### src/rtl/dma_pkg.sv
// Shared types and default addresses for the OAM DMA controller.
package dma_pkg;

   typedef enum logic [2:0] {
      IDLE  = 3'd0,
      HALT  = 3'd1,
      ALIGN = 3'd2,
      READ  = 3'd3,
      WRITE = 3'd4
   } dma_state_t;

   // CPU write address that starts a transfer.
   localparam logic [15:0] DEF_TRIG_ADDR = 16'h4014;
   // Address every DMA byte is written to.
   localparam logic [15:0] DEF_DEST_ADDR = 16'h2004;

endpackage

### src/rtl/dma_bus_mux.sv
// Memory bus master select: the CPU owns the bus unless the DMA engine
// is actively reading or writing.
module dma_bus_mux (
   input  logic        dma_own,
   input  logic [15:0] cpu_addr,
   input  logic [7:0]  cpu_dout,
   input  logic        cpu_we,
   input  logic [15:0] dma_addr,
   input  logic [7:0]  dma_dout,
   input  logic        dma_we,
   output logic [15:0] mem_addr,
   output logic [7:0]  mem_dout,
   output logic        mem_we
);

   // Pure combinational select of address, data and strobe.
   always_comb begin
      if (dma_own) begin
         mem_addr = dma_addr;
         mem_dout = dma_dout;
         mem_we   = dma_we;
      end else begin
         mem_addr = cpu_addr;
         mem_dout = cpu_dout;
         mem_we   = cpu_we;
      end
   end

endmodule

### src/rtl/oam_dma_ctrl.sv
// OAM DMA controller: a CPU write of page P to TRIG_ADDR stalls the core
// and copies {P,00}..{P,FF} to DEST_ADDR, then releases the core.
// Optional build macro DMA_ALIGN_EN inserts one ALIGN cycle when leaving
// HALT on odd parity, so the first READ lands on an even cycle.
module oam_dma_ctrl
   import dma_pkg::*;
#(
   parameter logic [15:0] TRIG_ADDR = DEF_TRIG_ADDR,
   parameter logic [15:0] DEST_ADDR = DEF_DEST_ADDR
) (
   input  logic        i_clk,
   input  logic        i_rst_n,
   input  logic [15:0] i_cpu_addr,
   input  logic [7:0]  i_cpu_dout,
   input  logic        i_cpu_we,
   output logic        o_cpu_rdy,
   output logic [15:0] o_mem_addr,
   output logic [7:0]  o_mem_dout,
   output logic        o_mem_we,
   input  logic [7:0]  i_mem_din,
   output logic        o_busy,
   output logic        o_done
);

`ifdef DMA_ALIGN_EN
   localparam bit ALIGN_EN = 1'b1;
`else
   localparam bit ALIGN_EN = 1'b0;
`endif

   dma_state_t  state_reg, state_next;
   logic [7:0]  cnt_reg, cnt_next;
   logic [7:0]  page_reg, page_next;
   logic [7:0]  data_reg, data_next;
   logic        parity_reg;

   logic        dma_own;
   logic [15:0] dma_addr;
   logic        dma_we;
   logic        align_req;

   // Alignment is only ever requested on odd parity and when the feature is built in.
   assign align_req = ALIGN_EN && parity_reg;

   // State, datapath and free-running parity registers.
   always_ff @(posedge i_clk or negedge i_rst_n) begin
      if (!i_rst_n) begin
         state_reg  <= IDLE;
         cnt_reg    <= 8'h00;
         page_reg   <= 8'h00;
         data_reg   <= 8'h00;
         parity_reg <= 1'b0;
      end else begin
         state_reg  <= state_next;
         cnt_reg    <= cnt_next;
         page_reg   <= page_next;
         data_reg   <= data_next;
         parity_reg <= ~parity_reg;
      end
   end

   // Next-state, datapath updates and state-decoded outputs.
   always_comb begin
      state_next = state_reg;
      cnt_next   = cnt_reg;
      page_next  = page_reg;
      data_next  = data_reg;
      o_cpu_rdy  = 1'b1;
      o_busy     = 1'b0;
      o_done     = 1'b0;
      dma_own    = 1'b0;
      dma_addr   = {page_reg, cnt_reg};
      dma_we     = 1'b0;
      case (state_reg)
         IDLE: begin
            // The trigger write itself passes through to the bus.
            if (i_cpu_we && (i_cpu_addr == TRIG_ADDR)) begin
               page_next  = i_cpu_dout;
               cnt_next   = 8'h00;
               state_next = HALT;
            end
         end
         HALT: begin
            // Writes ignore RDY, so wait for the first read cycle: the core is frozen then.
            o_cpu_rdy = 1'b0;
            o_busy    = 1'b1;
            if (!i_cpu_we) begin
               state_next = align_req ? ALIGN : READ;
            end
         end
`ifdef DMA_ALIGN_EN
         ALIGN: begin
            o_cpu_rdy  = 1'b0;
            o_busy     = 1'b1;
            dma_own    = 1'b1;
            state_next = READ;
         end
`endif
         READ: begin
            o_cpu_rdy  = 1'b0;
            o_busy     = 1'b1;
            dma_own    = 1'b1;
            data_next  = i_mem_din;
            state_next = WRITE;
         end
         WRITE: begin
            o_cpu_rdy = 1'b0;
            o_busy    = 1'b1;
            dma_own   = 1'b1;
            dma_addr  = DEST_ADDR;
            dma_we    = 1'b1;
            if (cnt_reg == 8'hFF) begin
               o_done     = 1'b1;
               state_next = IDLE;
            end else begin
               cnt_next   = cnt_reg + 8'h01;
               state_next = READ;
            end
         end
         default: begin
            state_next = IDLE;
         end
      endcase
   end

   dma_bus_mux u_bus_mux (
      .dma_own  (dma_own),
      .cpu_addr (i_cpu_addr),
      .cpu_dout (i_cpu_dout),
      .cpu_we   (i_cpu_we),
      .dma_addr (dma_addr),
      .dma_dout (data_reg),
      .dma_we   (dma_we),
      .mem_addr (o_mem_addr),
      .mem_dout (o_mem_dout),
      .mem_we   (o_mem_we)
   );

endmodule

### config.mk
export PLATFORM = ihp-sg13g2
export DESIGN_NAME = oam_dma_ctrl
export DESIGN_NICKNAME = d
export VERILOG_FILES = /design/src/rtl/dma_pkg.sv /design/src/rtl/dma_bus_mux.sv /design/src/rtl/oam_dma_ctrl.sv
export SDC_FILE = /design/constraint.sdc
export NUM_CORES = 1
export LEC_CHECK = 0
export BUFFER_PORTS_ARGS = -buffer_cell sg13g2_buf_2
export CAP_MARGIN = 20
export CORE_MARGIN = 25
export CORE_UTILIZATION = 55
export CTS_BUF_LIST = sg13g2_buf_8
export DETAILED_ROUTE_END_ITERATION = 10
export GPL_TIMING_DRIVEN = 1
export HOLD_SLACK_MARGIN = 0.05
export PLACE_DENSITY = 0.93
export SLEW_MARGIN = 20
export SYNTH_ARGS = -nofsm -noshare
export SYNTH_HDL_FRONTEND = slang
export SYNTH_SLANG_ARGS = --single-unit
### constraint.sdc
create_clock -name i_clk -period 2.2 [get_ports i_clk]
set_input_delay 0.33 -clock i_clk [delete_from_list [all_inputs] [get_ports i_clk]]
set_output_delay 0.33 -clock i_clk [all_outputs]
set_load 0.005 [all_outputs]
After elaboration in Yosys (flattened, before gate mapping) --
Index checks and enable logic that the tools add are counted.
Cells by class: reductions and logical operators 8, mux-type cells 17, $add $sub $neg 1, equal/unequal tests 8
Operator list (number):
- $mux W16 | 2
- $mux W8 | 3
- $eq A16 B15 Y1 const B | 1
- $pmux W8 S2 | 1
- $pmux W3 S4 | 1
- $add A8 B1 Y8 const B | 1
- $eq A8 B8 Y1 const B | 1
- $mux W1 | 7
- $mux W3 | 2
- $ne A2 B2 Y1 const B | 3
- $reduce_and A2 Y1 | 2
- $eq A3 B1 Y1 const B | 1
- $eq A3 B2 Y1 const B | 1
- $eq A3 B3 Y1 const B | 1
- $logic_not A3 Y1 | 1
- $reduce_and A3 Y1 | 1
- $reduce_or A3 Y1 | 1
- $mux W2 | 1
- $reduce_bool A2 Y1 | 1
- $reduce_or A2 Y1 | 1
- $logic_and A1 B1 Y1 | 1
Word-level totals: input port bits 35, output and inout bits 28, logic and storage cells 38, register bits 27

Longest topological paths before layout --
depth in word-level cells 4, depth in mapped cells 7, depth with buffers taken out 6

Modules after synthesis --
From an unflattened synthesis, not the netlist that was laid out.
Unflattened totals: cell total of the unflattened synthesis 170, area total of the unflattened synthesis 3191.5 um^2
By module, submodules not included:
- oam_dma_ctrl | times used 1, seq. area each 1322.7 um^2, cells an instance 142, area each 2592.7 um^2
- dma_bus_mux | times used 1, seq. area each 0.0 um^2, cells an instance 28, area each 598.8 um^2

Worst setup path before layout --
Ideal clock, no wire load.
path type reg2out, start point register state_reg[0], end point output o_mem_dout[3], arrival 0.851 ns, data required time 1.870 ns, cell stages (with the launch flop) 7, path slack 1.019 ns, buffers on the path 1, path through dfrbpq_1 nor2b_1 nand2_1 inv_2 nor2_2 buf_4 mux2_1
On the way: word-level cells in the longest chain between the ends 4, elaborated cells between the ends (all ways) 5, classes of those cells eq/ne (2); mux (2); reduce/logical (1)
RTL lines:
- from (decl) | RTL line oam_dma_ctrl.sv:31 | dma_state_t state_reg, state_next;
- from (signal assigned) | RTL line oam_dma_ctrl.sv:54 | state_reg <= state_next;
- $eq A3 B3 Y1 or $eq A3 B2 Y1 (tied branches) | RTL line oam_dma_ctrl.sv:74 | case (state_reg)
- $reduce_or A2 Y1 (no source line) (*)
- $mux W1 (*) | RTL line oam_dma_ctrl.sv:74
- $mux W8 (*) | RTL line dma_bus_mux.sv:18 | if (dma_own) begin
- to (decl) | RTL line oam_dma_ctrl.sv:18 | output logic [7:0] o_mem_dout,
Mark *: on every way between the ends. The rest lies on a longest branch, timed or not.

Worst setup path after layout --
start point register state_reg[0], end point output o_mem_addr[5]
On the way: word-level cells in the longest chain between the ends 4, elaborated cells between the ends (all ways) 6, classes of those cells eq/ne (2); mux (3); reduce/logical (1)
RTL lines:
- $eq A3 B3 Y1 or $eq A3 B2 Y1 (tied branches) | RTL line oam_dma_ctrl.sv:74
- $reduce_or A2 Y1 (no source line)
- $mux W1 | RTL line oam_dma_ctrl.sv:74
- $mux W16 (*) | RTL line dma_bus_mux.sv:18
- to (decl) | RTL line oam_dma_ctrl.sv:17 | output logic [15:0] o_mem_addr,
Marks and branches as above.

==> impl_results.md <==
* Post-CTS Hold Fix Bufs at 0
* Setup TNS at 0 ns
* CTS tree: done
* Net switching power figure at 0.1441 mW
* Internal at 0.8607 mW
* N_taps at 0
* Seq/Total Area, Yosys at 0.4871
* Setup crit end kind: output port
* Placer's final routability congestion estimate at 0.5459
* Switching fraction of total power at 0.1434
* Synth unique cells at 29
* Max-fanout violation count at 0
* CTS max path bufs at 2
* Final period util at 0.7639
* Data required time of the worst path at 1.87 ns
* Overall Power at 1.005 mW
* Synthesized Nets at 188
* Worst-path clk slew at 0.03 ns
* Tot GR Track Use at 0.06027
* Detailed Place HPWL at 5145 um
* Mean Syn Cell Area at 17.75 sq um
* Setup bufs post-CTS at 0
* Power share of the clock group at 0.282
* Total grt overflow at 0
* Lkg Pwr at 107.0 nW
* CP Launch Type: flip-flop
* Post-Layout Cell Count at 226
* Actual slew at the worst max-slew pin at 0.3852 ns
* Comb power frac at 0.065
* Core ar. at 4736 sq um
* Max Fclk at 595.0 MHz
* Crit path time final at 1.681 ns
* Final Hold Viols at 0
* CTS Root Buffer Type: buf_8
* Status: finished clean
* Per-cell routed wire length at 27.26 um
* Max-slew headroom at 0.8464
* Slew Limit Fails at 0
* Post-DRT Antenna Nets at 0
* Synth Warn # at 1
* Post-Syn Area at 2716 sq um
* Initial Utilization at 0.5736
* Pwr dens at 295.4 nW/um^2
* DRC marker count from the first detailed-route iteration at 99
* First-pass GRT wire length at 9410 um
* Register bit total from synthesis at 27
* PortBufs at 62
* Clock Skew at 0.002490 ns
* Die area at 14470 sq um
* DR pass1 iterations at 4
* RSZ-0062 raised after global routing: no
* CTS Sinks at 27
* Crit path DAT at 1.35 ns
* Latest clock arrival within the worst-skew pair at 0.14 ns
* Vias in the first global route at 1358
* Total number of vias at 1320
* H-tree Lvls at 2
* Die W at 120.3 um
* Drt drc at 0
* Syn Inst Count at 153
* Min-delay worst type: reg -> reg
* I/O pins at 63
* # diodes at 0
* Core Rows at 18
* Number of max-cap violations at 0
* Fin Hold WS at 0.3175 ns
* CTS buffer count at 5
* Share of layout cells above drive strength 1 at 0.3186
* PostCTS Resize Cnt at 0
* Filler instances at 217
* DR vias/cell at 5.841
* Die height at 120.3 um
* Crit path kind: reg -> out
* Largest net degree at the start of global routing at 9
* Nets at 262
* Placed cell count at 220
* Synth-to-layout area growth at 25.25%
* Post-Route WL at 6161 um
* Peak fanout along the critical path at 8
* Worst VDD drop at 2.802 mV
* Final setup violation count at 0
* Sequential Power Share at 0.653
* Initial antenna violation count at 0
==> cell usage in the layout, fill, tap and decap left out <==
cell type | Yosys | layout
nand3b_1 | 1 | 1
buf_2 | 3 | 62
inv_1 | 23 | 24
mux2_1 | 24 | 24
and2_1 | 9 | 9
nor2_1 | 3 | 3
nor4_2 | 1 | 1
nand4_1 | 3 | 3
nand2_2 | 1 | 1
nor2b_1 | 1 | 1
a21oi_1 | 2 | 2
o21ai_1 | 5 | 5
nand3_1 | 3 | 3
and4_2 | 1 | 1
nor3_1 | 2 | 2
a21o_1 | 4 | 4
a22oi_1 | 17 | 17
or2_1 | 3 | 3
dfrbpq_1 | 27 | 27
nand2_1 | 3 | 3
nand2b_1 | 4 | 4
xnor2_1 | 3 | 3
inv_2 | 1 | 1
and3_1 | 2 | 2
nor4_1 | 2 | 2
buf_8 | 1 | 5
nor2_2 | 1 | 1
buf_1 | 1 | 12
==> final cells by class <==
| class | count | area [sq um] | area share |
|---|---|---|---|
| Timing Repair Buffer | 74 | 649.6 | 0.1909 |
| Inverter | 24 | 132.5 | 0.03893 |
| Clock buffer | 5 | 117.9 | 0.03467 |
| Multi-Input combinational cell | 95 | 1174 | 0.3451 |
| Sequential cell | 27 | 1323 | 0.3888 |
| Clock inverter | 1 | 5.443 | 0.001600 |
==> path summary, 6_finish.rpt <==
path	slack, ns	start	endpoint	cells after the start
worst min register to register	0.32	data_reg[0]$_DFFE_PN0P_	data_reg[0]$_DFFE_PN0P_	1
max in group asynchronous	1.26	i_rst_n	data_reg[0]$_DFFE_PN0P_	3
worst max register to register	0.90	state_reg[0]$_DFFE_PN0P_	data_reg[4]$_DFFE_PN0P_	6
worst max-delay path	0.52	state_reg[0]$_DFFE_PN0P_	o_mem_addr[5]	8
min in group asynchronous	0.41	i_rst_n	cnt_reg[3]$_DFFE_PN0P_	1
worst min-delay path	0.32	data_reg[0]$_DFFE_PN0P_	data_reg[0]$_DFFE_PN0P_	1
==> cell usage after synthesis <==
cell      instances  area share
mux2_1           24        0.16
and3_1            2      0.0094
nor3_1            2      0.0067
a21o_1            4       0.019
buf_8             1      0.0087
nand4_1           3       0.012
nor4_1            2      0.0080
buf_4             2       0.011
and2_1            9       0.030
nor2_1            3      0.0080
a21oi_1           2      0.0067
inv_2             1      0.0027
o21ai_1           5       0.017
nand2_1           3      0.0080
or2_1             3       0.010
dfrbpq_1         27        0.49
xnor2_1           3       0.016
buf_1             1      0.0027
nand3b_1          1      0.0047
buf_2             3       0.010
nand2_2           1      0.0040
nor4_2            1      0.0080
inv_1            23       0.046
nor2b_1           1      0.0033
and4_2            1      0.0060
nand3_1           3       0.010
nand2b_1          4       0.013
a22oi_1          17       0.068
nor2_2            1      0.0040
==> cells by family after synthesis <==
family,count (synthesis),synth area share
buffers and inverters,31,0.08085
AO/OA/AOI/OAI,28,0.1100
flip-flops,27,0.4871
XOR/XNOR,3,0.01604
multiplexers,24,0.1604
AND/OR/NAND/NOR,40,0.1457
==> metrics by stage <==
| stage | util | instance area [sq um] | setup WS (ns) |
|---|---|---|---|
| 2_1_floorplan | - | 2716 | 1.019 |
| 3_3_place_gp | 0.6923 | 3279 | 0.6696 |
| 3_5_place_dp | 0.6923 | 3279 | 0.6130 |
| 4_1_cts | 0.7184 | 3402 | 0.5336 |
| 5_1_grt | 0.7184 | 3402 | 0.3856 |
| 6_report | 0.7184 | 3402 | 0.5194 |
==> worst max-delay path, cell delays in order, from the launching register on <==
cell	delay, ns
dfrbpq_1	0.23
nor2b_1	0.15
nand2_1	0.11
inv_2	0.09
buf_1	0.18
buf_1	0.21
a22oi_1	0.11
inv_1	0.04
buf_2	0.07
==> metal layers <==
layer	global-route usage	wire (um)	vias to the layer above
Metal5	0	0	-
Metal4	0	207	0
Metal3	0.09100	2544	44
Metal2	0.1581	3410	579
Metal1	-	-	697
==> power by group through the flow <==
| stage | registers (mW) | clock network, mW | logic [mW] |
|---|---|---|---|
| finish | 0.656 | 0.283 | 0.0653 |
| global placement | 0.662 | 0 | 0.0656 |
| CTS | 0.656 | 0.286 | 0.0666 |
| detailed placement | 0.662 | 0 | 0.0662 |
| floorplan | 0.663 | 0 | 0.0154 |
| global route | 0.655 | 0.307 | 0.0727 |
No activity file was read; power rests on OpenSTA's default activity.
